===== config.mk =====
export PLATFORM = asap7
export DESIGN_NAME = jtcop_snd_bus
export DESIGN_NICKNAME = d
export VERILOG_FILES = /design/src/rtl/jtcop_snd_pkg.sv /design/src/rtl/jtcop_snd_cmdfifo.sv /design/src/rtl/jtcop_snd_bus.sv
export SDC_FILE = /design/constraint.sdc
export NUM_CORES = 1
export LEC_CHECK = 0
export ABC_CLOCK_PERIOD_IN_PS = 290
export BUFFER_PORTS_ARGS = -buffer_cell BUFx4_ASAP7_75t_R
export CAP_MARGIN = 10
export CORE_ASPECT_RATIO = 0.9
export CORE_UTILIZATION = 40
export CORNER = BC
export DETAILED_ROUTE_END_ITERATION = 8
export PLACE_DENSITY = 0.77
export SLEW_MARGIN = 5
export SYNTH_ARGS = -nofsm -noshare
export SYNTH_HDL_FRONTEND = slang
export SYNTH_SLANG_ARGS = --single-unit

===== constraint.sdc =====
# times in ps, capacitances in fF
create_clock -name clk -period 290 [get_ports clk]
set_input_delay 14.5 -clock clk [delete_from_list [all_inputs] [get_ports clk]]
set_output_delay 14.5 -clock clk [all_outputs]
set_load 2 [all_outputs]

===== src/rtl/jtcop_snd_pkg.sv =====
// Shared definitions for the HuC6280 sound bus: region indices in read-priority
// order, address decode bit positions and the idle read value.
package jtcop_snd_pkg;

  // Lower index wins when more than one region drives the read mux
  typedef enum logic [2:0] {
    RGN_RAM   = 3'd0,
    RGN_OPN   = 3'd1,
    RGN_OPL   = 3'd2,
    RGN_OKI   = 3'd3,
    RGN_LATCH = 3'd4,
    RGN_ROM   = 3'd5
  } rgn_e;

  localparam int NRGN = 6;

  localparam int A0_BIT  = 0;
  localparam int A13_BIT = 13;
  localparam int A15_BIT = 15;
  localparam int A16_BIT = 16;
  localparam int A17_BIT = 17;

  localparam logic [7:0] IDLE_RD = 8'hff;

  function automatic logic [NRGN-1:0] decode(input logic io, input logic [17:0] a);
    logic [NRGN-1:0] cs;
    cs            = '0;
    cs[RGN_ROM]   = !io;
    cs[RGN_OPL]   = io & !a[A16_BIT] & a[A15_BIT];
    cs[RGN_OPN]   = io &  a[A16_BIT] & a[A15_BIT];
    cs[RGN_OKI]   = io &  a[A17_BIT] & !a[A15_BIT] &  a[A0_BIT];
    cs[RGN_LATCH] = io &  a[A17_BIT] & !a[A15_BIT] & !a[A0_BIT];
    cs[RGN_RAM]   = io & !a[A17_BIT] & !a[A15_BIT] & !a[A13_BIT];
    return cs;
  endfunction

endpackage


===== src/rtl/jtcop_snd_cmdfifo.sv =====
// Main-to-sound command channel. With JTCOP_SND_FIFO_EN defined it is a
// 2**FIFO_AW deep FIFO; otherwise it is the legacy single overwrite latch.
module jtcop_snd_cmdfifo #(
  parameter int FIFO_AW = 2
) (
  input  logic             clk,
  input  logic             rst_n,
  input  logic             push_i,
  input  logic [7:0]       data_i,
  input  logic             pop_i,
  output logic [7:0]       head_o,
  output logic [FIFO_AW:0] lvl_o,
  output logic             ovf_o
);

`ifdef JTCOP_SND_FIFO_EN
  localparam int DEPTH = 2**FIFO_AW;

  logic [7:0]         mem_q [DEPTH];
  logic [FIFO_AW-1:0] wr_q, rd_q;
  logic [FIFO_AW:0]   lvl_q;
  logic [7:0]         last_q;
  logic               ovf_q;
  logic               full, empty, do_push, do_pop;

  assign full    = (lvl_q == (FIFO_AW+1)'(DEPTH));
  assign empty   = (lvl_q == '0);
  assign do_pop  = pop_i & !empty;
  // A pop in the same cycle frees the slot, so a push into a full FIFO is kept
  assign do_push = push_i & (!full | do_pop);

  // NOTE: storage has no reset; only the pointers and level qualify its contents.
  always_ff @(posedge clk) begin
    if (do_push) mem_q[wr_q] <= data_i;
  end

  always_ff @(posedge clk or negedge rst_n) begin
    if (!rst_n) begin
      wr_q   <= '0;
      rd_q   <= '0;
      lvl_q  <= '0;
      last_q <= 8'h00;
      ovf_q  <= 1'b0;
    end else begin
      if (do_push) wr_q <= wr_q + 1'b1;
      if (do_pop) begin
        rd_q   <= rd_q + 1'b1;
        last_q <= mem_q[rd_q];
      end
      case ({do_push, do_pop})
        2'b10:   lvl_q <= lvl_q + 1'b1;
        2'b01:   lvl_q <= lvl_q - 1'b1;
        default: lvl_q <= lvl_q;
      endcase
      if (push_i & !do_push) ovf_q <= 1'b1;
    end
  end

  assign head_o = empty ? last_q : mem_q[rd_q];
  assign lvl_o  = lvl_q;
  assign ovf_o  = ovf_q;
`else
  logic [7:0] data_q;
  logic       pend_q;
  logic       ovf_q;

  always_ff @(posedge clk or negedge rst_n) begin
    if (!rst_n) begin
      data_q <= 8'h00;
      pend_q <= 1'b0;
      ovf_q  <= 1'b0;
    end else begin
      if (push_i) data_q <= data_i;
      if (push_i)     pend_q <= 1'b1;
      else if (pop_i) pend_q <= 1'b0;
      if (push_i & pend_q & !pop_i) ovf_q <= 1'b1;
    end
  end

  assign head_o = data_q;
  assign lvl_o  = {{FIFO_AW{1'b0}}, pend_q};
  assign ovf_o  = ovf_q;
`endif

endmodule


===== src/rtl/jtcop_snd_bus.sv =====
// HuC6280 sound CPU bus controller: select latching, ROM wait/timeout, read
// mux and command channel. Define JTCOP_SND_FIFO_EN for the command FIFO.
module jtcop_snd_bus
  import jtcop_snd_pkg::*;
#(
  parameter int AW      = 21,
  parameter int FIFO_AW = 2,
  parameter int TOUT    = 255
) (
  input  logic             clk,
  input  logic             rst_n,
  input  logic [AW-1:0]    cpu_a,
  input  logic             cpu_sx,
  input  logic             cpu_ce,
  input  logic             cpu_wrn,
  output logic [7:0]       cpu_din,
  output logic             cpu_waitn,
  output logic             cmd_irqn,
  output logic             rom_cs,
  output logic             ram_cs,
  output logic             opl_cs,
  output logic             opn_cs,
  output logic             oki_cs,
  output logic             latch_cs,
  input  logic [7:0]       rom_data,
  input  logic             rom_ok,
  input  logic [7:0]       ram_dout,
  input  logic [7:0]       opl_dout,
  input  logic [7:0]       opn_dout,
  input  logic [7:0]       oki_dout,
  input  logic             snreq,
  input  logic [7:0]       latch,
  output logic [FIFO_AW:0] fifo_lvl,
  output logic             ovf,
  output logic             tout_err
);

  localparam int CW = $clog2(TOUT + 1);

  logic [NRGN-1:0] cs_d, cs_q;
  logic [7:0]      din_d, din_q;
  logic [CW-1:0]   wcnt_d, wcnt_q;
  logic            waitn_d, waitn_q;
  logic            timed_out_d, timed_out_q;
  logic            tout_err_d, tout_err_q;
  logic            irqn_d, irqn_q;
  logic            snreq_q;
  logic            waiting, tout_hit, cmd_push, cmd_pop;
  logic [7:0]      cmd_head;
  logic [7:0]      src [NRGN];

  assign waiting  = cs_q[RGN_ROM] & !rom_ok & !timed_out_q;
  assign tout_hit = waiting & (wcnt_q == CW'(TOUT));
  assign cmd_push = snreq & !snreq_q;
  assign cmd_pop  = cpu_ce & cs_q[RGN_LATCH] & cpu_wrn;

  // NOTE: every always_comb output gets a default first so no latch is inferred.
  always_comb begin
    cs_d = cs_q;
    if (cpu_sx)      cs_d = decode(cpu_a[AW-1], cpu_a[17:0]);
    else if (cpu_ce) cs_d = '0;

    src[RGN_RAM]   = ram_dout;
    src[RGN_OPN]   = opn_dout;
    src[RGN_OPL]   = opl_dout;
    src[RGN_OKI]   = oki_dout;
    src[RGN_LATCH] = cmd_head;
    src[RGN_ROM]   = (timed_out_q | tout_hit) ? IDLE_RD : rom_data;

    // Walk from lowest to highest priority so the last hit wins
    din_d = IDLE_RD;
    for (int i = NRGN - 1; i >= 0; i--) begin
      if (cs_q[i]) din_d = src[i];
    end

    wcnt_d = wcnt_q;
    if (cpu_sx)                    wcnt_d = '0;
    else if (waiting && !tout_hit) wcnt_d = wcnt_q + 1'b1;

    timed_out_d = timed_out_q;
    if (cpu_sx)              timed_out_d = 1'b0;
    else if (tout_hit)       timed_out_d = 1'b1;
    else if (!cs_q[RGN_ROM]) timed_out_d = 1'b0;

    waitn_d    = !(waiting & !tout_hit);
    tout_err_d = tout_err_q | tout_hit;
    irqn_d     = (fifo_lvl == '0);
  end

  // NOTE: sequential state uses non-blocking assignments only.
  always_ff @(posedge clk or negedge rst_n) begin
    if (!rst_n) begin
      cs_q        <= '0;
      din_q       <= IDLE_RD;
      wcnt_q      <= '0;
      waitn_q     <= 1'b1;
      timed_out_q <= 1'b0;
      tout_err_q  <= 1'b0;
      irqn_q      <= 1'b1;
      snreq_q     <= 1'b0;
    end else begin
      cs_q        <= cs_d;
      din_q       <= din_d;
      wcnt_q      <= wcnt_d;
      waitn_q     <= waitn_d;
      timed_out_q <= timed_out_d;
      tout_err_q  <= tout_err_d;
      irqn_q      <= irqn_d;
      snreq_q     <= snreq;
    end
  end

  jtcop_snd_cmdfifo #(.FIFO_AW(FIFO_AW)) u_cmd (
    .clk    (clk),
    .rst_n  (rst_n),
    .push_i (cmd_push),
    .data_i (latch),
    .pop_i  (cmd_pop),
    .head_o (cmd_head),
    .lvl_o  (fifo_lvl),
    .ovf_o  (ovf)
  );

  assign cpu_din   = din_q;
  assign cpu_waitn = waitn_q;
  assign cmd_irqn  = irqn_q;
  assign tout_err  = tout_err_q;
  assign rom_cs    = cs_q[RGN_ROM];
  assign ram_cs    = cs_q[RGN_RAM];
  assign opl_cs    = cs_q[RGN_OPL];
  assign opn_cs    = cs_q[RGN_OPN];
  assign oki_cs    = cs_q[RGN_OKI];
  assign latch_cs  = cs_q[RGN_LATCH];

endmodule

==> results of run 1 <==
## state kept, by name, summed over array words and instances (netlist names)
signal / cells
cpu_din: 8
u_cmd.head_o: 8
wcnt_q: 8
cs_q: 6
cmd_irqn: 1
cpu_waitn: 1
snreq_q: 1
timed_out_q: 1
tout_err: 1
u_cmd.ovf_o: 1
u_cmd.pend_q: 1
## worst max-delay path, delay by kind of cell, from the launching register on
family | cells | cell delay, ps
DFF | 1 | 62
and+or+nand+nor | 3 | 134
AOI/OAI and AO/OA | 1 | 26
## per-layer routing
metal / part of all wire / GRT usage / vias to the layer above
M7: 0 / 0 / -
M6: 0 / 0 / 0
M5: 0.10 / 0.0498 / 0
M4: 0.077 / 0.0233 / 67
M3: 0.44 / 0.146 / 144
M2: 0.38 / 0.163 / 1367
M1: - / - / 1021
## cell families (layout without fill, tap and decap cells)
group,after synthesis,in the layout,synth area share
AO/OA/AOI/OAI,56,56,0.206
buffers and inverters,49,146,0.0817
flip-flops,37,37,0.434
other,2,39,0.00271
AND/OR/NAND/NOR,92,92,0.275
## worst min path at each step
| stage | from | to | slack (ps) | cells after the start |
|---|---|---|---|---|
| detailed placement | snreq | snreq_q | 22 | 1 |
| CTS | cpu_sx | timed_out_q | 1 | 3 |
| floorplan | rst_n | cmd_irqn | -11 | 0 |
| global placement | snreq | snreq_q | 22 | 1 |
| finish | cpu_ce | cs_q[2] | 2 | 3 |
| global route | snreq | snreq_q | 0.5 | 3 |
## cell usage after synthesis
library cell	n	area, sq um
OAI21x1_ASAP7_75t_R	4	0.467
OA21x2_ASAP7_75t_R	10	1.02
OR5x1_ASAP7_75t_R	1	0.117
AND5x1_ASAP7_75t_R	1	0.117
DFFASRHQNx1_ASAP7_75t_R	37	14.0
OA211x2_ASAP7_75t_R	2	0.233
AND4x1_ASAP7_75t_R	8	0.816
AO32x1_ASAP7_75t_R	5	0.583
OR4x1_ASAP7_75t_R	6	0.612
OR3x1_ASAP7_75t_R	4	0.350
INVx1_ASAP7_75t_R	36	1.57
AO211x2_ASAP7_75t_R	8	1.87
BUFx5_ASAP7_75t_R	1	0.117
TIELOx1_ASAP7_75t_R	1	0.0437
OR2x2_ASAP7_75t_R	11	0.962
AOI211x1_ASAP7_75t_R	1	0.175
NAND3x1_ASAP7_75t_R	8	1.28
AND3x1_ASAP7_75t_R	15	1.31
TIEHIx1_ASAP7_75t_R	1	0.0437
AO21x1_ASAP7_75t_R	25	2.19
AOI21x1_ASAP7_75t_R	1	0.117
NOR2x1_ASAP7_75t_R	13	1.14
BUFx6f_ASAP7_75t_R	1	0.146
BUFx2_ASAP7_75t_R	11	0.802
NAND2x1_ASAP7_75t_R	15	1.31
AND2x2_ASAP7_75t_R	10	0.875
## power breakdown
| group | leakage (nW) | switching, mW | internal, mW |
|---|---|---|---|
| sequential | 4.19 | 0.0112 | 0.158 |
| clock | 0.750 | 0.0641 | 0.0774 |
| combinational | 20.3 | 0.0496 | 0.0750 |
## cell type report
type | count | share of cell area
Clock buffer | 8 | 0.0209
Inverter | 36 | 0.0347
Sequential cell | 37 | 0.309
Tie cell | 39 | 0.0376
Multi-Input combinational cell | 148 | 0.343
Tap cell | 62 | 0.0399
Timing Repair Buffer | 102 | 0.215
## stage by stage
step	cell area [sq um]	total power, mW
4_1_cts	45.4	0.437
3_3_place_gp	42.8	0.291
6_report	45.4	0.435
3_5_place_dp	42.8	0.292
5_1_grt	45.4	0.448
2_1_floorplan	33.9	0.241
## timing repair
item / in CTS / in global routing
endpoints found under the setup margin: 0 / 0
endpoints found under the hold margin: 55 / 0
hold buffers: 22 / 0
==> run summary, run 1 <==
The flow ran to the end, and the final reports show no timing, DRC or antenna violations. In this run the cell area of the synthesized design comes to 32.3 sq um. Max-cap violations in this run came to 0. For this design the ratio of total power to cell area is 9600 nW/um^2. The endpoint identified for the worst register-to-register timing path is cpu_din[0]. Before CTS, the worst setup slack after placement is 58.4 ps. Pin placement for this block handled 97 I/O pins. The path type of the worst setup path is flop to flop.

For the worst slew margin relative to its limit, the log shows 0.713. The clock latency on the worst-skew pair was 39 ps; the total of fill cells in the finished design was 458. The final design utilization is 0.577.

For this run, the post-layout net count is 445. The number of gates resized after CTS was 0. From left edge to right edge, the die measures 11.5 um.

The total CTS buffers was 5; the sum of negative setup slack was 0 ps. The logs give 236 for the synthesized instance count and 2,574 for the number of global-route vias before repair. The class of the worst hold path was input pin to flop.

Before antenna repair, the detailed router went through 3 iterations. The placed wire-length estimate is 562 um. The tools report the footprint of the flip-flops and latches as 14.0 sq um. The clock tree synthesis step divided the H-tree into 2 levels. The largest single stage delay on the critical path is 69 ps. After detailed placement, the design holds a cell count of 402.

The critical path starts at wcnt_q[0]. From bottom edge to top edge, the die measures 10.5 um. Counting along the longest clock path gives a buffer depth of 2. Measured in cells, the most critical reg-to-reg path has a length of 4. The core region is 78.6 sq um. The tools report the critical path capture point type as a flop. The global-route wire length before repair is 1200 um, and the total of warnings raised by yosys is 1. Across the routed clock network, the largest skew measured is 2.90 ps.

Walking the worst path, the cells encountered are OR4x1 > OR5x1 > NAND3x1 > AO211x2. The placement row count was 31; the via-per-instance ratio was 6.02. The library cell used most frequently in the layout, excluding fill and tap cells, is BUFx4_ASAP7_75t_R. Once routing completed, OpenROAD measured the worst setup slack at 51.4 ps.

Entering global routing, the biggest net connects 29 pins. The run gives 0.434 as the sequential cell area fraction in the yosys report. The run gives 0 as the final count of pins violating max slew. The smallest clock period supported by the final layout is computed as 239 ps. Transition time of the tightest slew-check pin: 91.9 ps. In this run the critical register-to-register path is launched from wcnt_q[0]. The most critical setup path has its endpoint at cpu_din[0]. The area growth from synthesis to layout is 40.5%.

At the end of routability-driven placement, the weighted congestion stood at 0.600. For the detailed-route DRC error count, the log shows 0. Ratio of cells with drive above 1 in the final layout: 0.408. The global routing usage summed across all routing layers was 0.0773; the share of the clock period used by the worst path after layout was 0.823. TritonCTS built the clock tree. In this run, distinct cell masters in the synthesized netlist total 26. Setup slack on the worst reg-to-reg path comes out at 51 ps. The tightest hold path in the finished design has a slack of 2.21 ps. The data arrival time of the critical path came out at 266 ps. Each instance of the synthesized netlist takes up on average 0.137 sq um. Setup violations remaining at the end of the flow were counted as 0. The logs give 37 for the number of clock sinks and 57 um for the routed wire length on M4. The floorplan step defined a die boundary enclosing 121 sq um.

The effective utilization at floorplan is 0.411. IR analysis of the VDD net gives a maximum drop of 0.00291 V. For this block, the initial DRC count from the detailed router was 70. Summed over all layers, the global routing overflow is 0. The run gives 0 as the diode insertion count for antenna repair. The number of nets still failing antenna checks after routing is 0. Derived from the worst setup path, the maximum achievable clock frequency is 4190 MHz. Detailed routing inserted a total of 2,599 vias. In this run the static leakage power is 25.3 nW. The multi-input combinational cells in the finished layout cover a total of 15.5 sq um. The slowest stage of the critical path belongs to the cell OR5x1_ASAP7_75t_R. The top cell types in the final layout, fill and taps aside, are BUFx4_ASAP7_75t_R (79), DFFASRHQNx1_ASAP7_75t_R (37), TIEHIx1_ASAP7_75t_R (37). The number of input and output port buffers inserted was 79; the number of failing hold endpoints at the final stage was 0. The worst setup path is launched from a flop.

The tools report the detailed-route wire length as 743 um. The clock root buffer is BUFx2_ASAP7_75t_R. The finished layout holds 432 standard cells, fillers aside. Clock-pin transition on the worst setup and hold timing paths: 26 ps. Setup repair after global routing left no endpoint under its margin. Largest fanout of any net on the critical path: 9.

The flop and latch count out of synthesis was 37; the post-route M2 wirelength was 279 um. The run gives 330 um as the amount of wire on M3 after detailed routing. At the worst endpoint, the required time is 317 ps. The number of setup buffers added after CTS is 0. After detailed routing, the average wire length per cell comes to 1.72 um.
(Power assumes the default switching activity.)
==> inputs of run 2 (changes only) <==
--- a/config.mk
+++ b/config.mk
@@ -5,7 +5,7 @@
 export SDC_FILE = /design/constraint.sdc
 export NUM_CORES = 1
 export LEC_CHECK = 0
-export ABC_CLOCK_PERIOD_IN_PS = 290
+export ABC_CLOCK_PERIOD_IN_PS = 230
 export BUFFER_PORTS_ARGS = -buffer_cell BUFx4_ASAP7_75t_R
 export CAP_MARGIN = 10
 export CORE_ASPECT_RATIO = 0.9
==> constraint.sdc (replaced) <==
# times in ps, capacitances in fF
create_clock -name clk -period 230 [get_ports clk]
set_input_delay 11.5 -clock clk [delete_from_list [all_inputs] [get_ports clk]]
set_output_delay 11.5 -clock clk [all_outputs]
set_load 2 [all_outputs]
==> run 2 against run 1 <==
  * Maximum frequency rose by 13%
  * Critical path depth rose by 1
  * Largest cell class unchanged
  * Final cell count rose by 3.2%
  * Non-clock buffer count rose by 14
  * Sequential share of layout area fell by 0.46 points
  * Combinational power rose by 30%
  * Register-to-register slack got worse by 32 ps
  * Global-route usage barely moved
  * Power rose by 15%
  * Utilization rose by 0.87 points
  * Via count rose by 4.1%
  * Clock power fell by 12%
==> run summary, run 2 (synthesized netlist as in run 1, its figures left out) <==
The maximum operating frequency was 4740 MHz (+13%); the final count of pins violating max slew was 0 (unchanged). The total CTS buffers is 5 (unchanged). The number of clock sinks is 37 (unchanged), and the setup clock skew after layout is 3.11 ps (+0.210 ps). The data arrival time of the critical path is 237 ps (-28 ps).

The post-layout minimum cycle time was 211 ps (-27.7 ps); the number of input and output port buffers inserted was 79 (unchanged). The tools report the placed wire-length estimate as 559 um (-0.59%). The setup path with the least slack is of type flop to flop. The tools report the final number of setup-violating endpoints as 0 (unchanged).

The sum of negative setup slack was 0 ps (unchanged); the routability congestion estimate from global placement was 0.582 (-2.9%). The area added between synthesis and finish came out at 42.6%. Buffer count from post-CTS setup fixing: 0 (unchanged). The peak supply drop came out at 0.00276 V (-5.2%). The power per standard cell area works out to 10,800 nW/um^2 (+13%).

The path class of the tightest hold or removal check is input pin to flop. Area of the core region: 78.6 sq um (unchanged). The run finished with clean final reports. The clock-pin transition on the worst setup and hold timing paths is 24 ps (-2 ps). The pin count of the biggest net entering global routing was 28 (-3.4%); the number of global-route vias before repair was 2,580 (+0.23%).

The tools report the die area as 121 sq um (unchanged). Setup repair after global routing left no endpoint under its margin. Number of failing hold endpoints at the final stage: 0 (unchanged). TritonCTS built the clock tree.

The post-cts resize count came out at 0 (unchanged). The effective utilization at floorplan is 0.411 (unchanged). The clock latency on the worst-skew pair came out at 38 ps (about the same). The critical path capture point type was a flop. Clock root buffer: BUFx2_ASAP7_75t_R.

Leaving out fill and tap cells, the most frequent cell in the layout is BUFx4_ASAP7_75t_R. The average wire per cell in the routed design came out at 1.68 um (-2.1%). The tools report the number of nets in the final layout as 459 (+3.1%). The logs give 0 (unchanged) for the number of nets still failing antenna checks after routing and 0 (unchanged) for the diode insertion count for antenna repair.

Top-level port count: 97 (unchanged). The run gives 0 (unchanged) as the count of max-cap constraint violations. The critical path startpoint category was a flop.

For the required time of the worst setup path, the log shows 256 ps (-61 ps). The global-route wire length before repair is 1180 um (-1.1%), and the via-per-instance ratio is 6.07 (+0.85%). Global routing usage summed across all routing layers: 0.0768 (-0.000468).

The detailed-route DRC error count is 0 (unchanged). The largest fanout of any net on the critical path is 10 (+1), and the maximum clock insertion buffer count is 2 (unchanged). The vertical die dimension came out at 10.5 um (unchanged). The logs give 4 (+1) for the iteration count of the initial detailed-routing pass and 2 (unchanged) for the number of H-tree branching levels. For the detailed-route via count, the log shows 2,706 (+4.1%).

The placement row count came out at 31 (unchanged). The logs give 25.7 nW (+1.7%) for the leakage power and 0 (unchanged) for the total global routing overflow. The width of the die was 11.5 um (unchanged).

The final design utilization was 0.585 (+0.00871). The detailed-route wire length is 751 um (+1.1%), and the share of the clock period used by the worst path after layout is 0.917 (+0.0940). The transition time of the tightest slew-check pin came out at 94.1 ps (+2.23 ps). In the layout the commonest cells are BUFx4_ASAP7_75t_R (79), BUFx2_ASAP7_75t_R (42), DFFASRHQNx1_ASAP7_75t_R (37), TIEHIx1_ASAP7_75t_R (37), INVx1_ASAP7_75t_R (36).

The ratio of cells with drive above 1 in the final layout works out to 0.430 (+0.0216). The worst slew margin relative to its limit was 0.706 (-0.00696). The tools report the violation count after the first detailed-routing iteration as 45 (-36%).
-- run 2: cell count changes in the layout (fill, tap and decap cells not counted), sizes merged --
cell  change
BUF      +14
-- run 2: worst paths after layout --
check,startpoint,endpoint,slack [ps],cells past startpoint
setup / recovery,wcnt_q[1],cpu_din[0],19,5
hold / removal,latch[3],u_cmd.head_o[3],2,3
setup reg to reg,wcnt_q[1],cpu_din[0],19,5
hold reg to reg,u_cmd.ovf_o,u_cmd.ovf_o,38,1
max in group asynchronous,rst_n,u_cmd.head_o[6],156,5
min in group asynchronous,rst_n,cpu_waitn,8,4
-- run 2: power breakdown --
part	internal [mW]	switching [mW]	leakage, nW
Combinational	0.0984	0.0643	21.2
Sequential	0.199	0.0134	4.19
Clock	0.0459	0.0778	0.348
-- run 2: per-stage QoR --
step	instances	total power [mW]	cell area (sq um)	hold slack, ps	worst slack [ps]
floorplan	273	0.304	33.9	-14.3	35.4
global placement	404	0.368	43.0	19.1	26.0
detailed placement	404	0.369	43.0	19.1	25.9
CTS	439	0.500	45.5	0.125	21.0
global route	446	0.516	46.0	0.202	15.8
finish	446	0.499	46.0	1.87	19.2
-- run 2: area by class of cell --
| cell class | count | area [sq um] |
|---|---|---|
| clock buffer | 8 | 0.583 |
| fill | 430 | 32.6 |
| inverter | 36 | 1.57 |
| multi-input combinational | 148 | 15.5 |
| sequential | 37 | 14.0 |
| tap | 62 | 1.81 |
| tie | 39 | 1.71 |
| timing repair buffer | 116 | 10.8 |
-- run 2: worst max-delay path, stage by stage, from the launching register on --
cell and delay (ps):
DFFASRHQNx1_ASAP7_75t_R 56, OR4x1_ASAP7_75t_R 36, OR5x1_ASAP7_75t_R 34, BUFx3_ASAP7_75t_R 25, NAND3x1_ASAP7_75t_R 18, AO211x2_ASAP7_75t_R 26
-- run 2: what timing repair did --
action | 4_1_cts | 5_1_grt
hold buffers | 27 | 7
setup endpoints to repair | 0 | 0
endpoints found under the hold margin | 55 | 7
-- run 2: per-layer routing --
| metal | wire (um) | part of all wire | vias up | global-route usage |
|---|---|---|---|---|
| M1 | - | - | 1049 | - |
| M4 | 67 | 0.089 | 64 | 0.0249 |
| M6 | 0 | 0 | 0 | 0 |
| M5 | 75 | 0.10 | 0 | 0.0502 |
| M3 | 332 | 0.44 | 179 | 0.143 |
| M7 | 0 | 0 | - | 0 |
| M2 | 274 | 0.36 | 1414 | 0.162 |
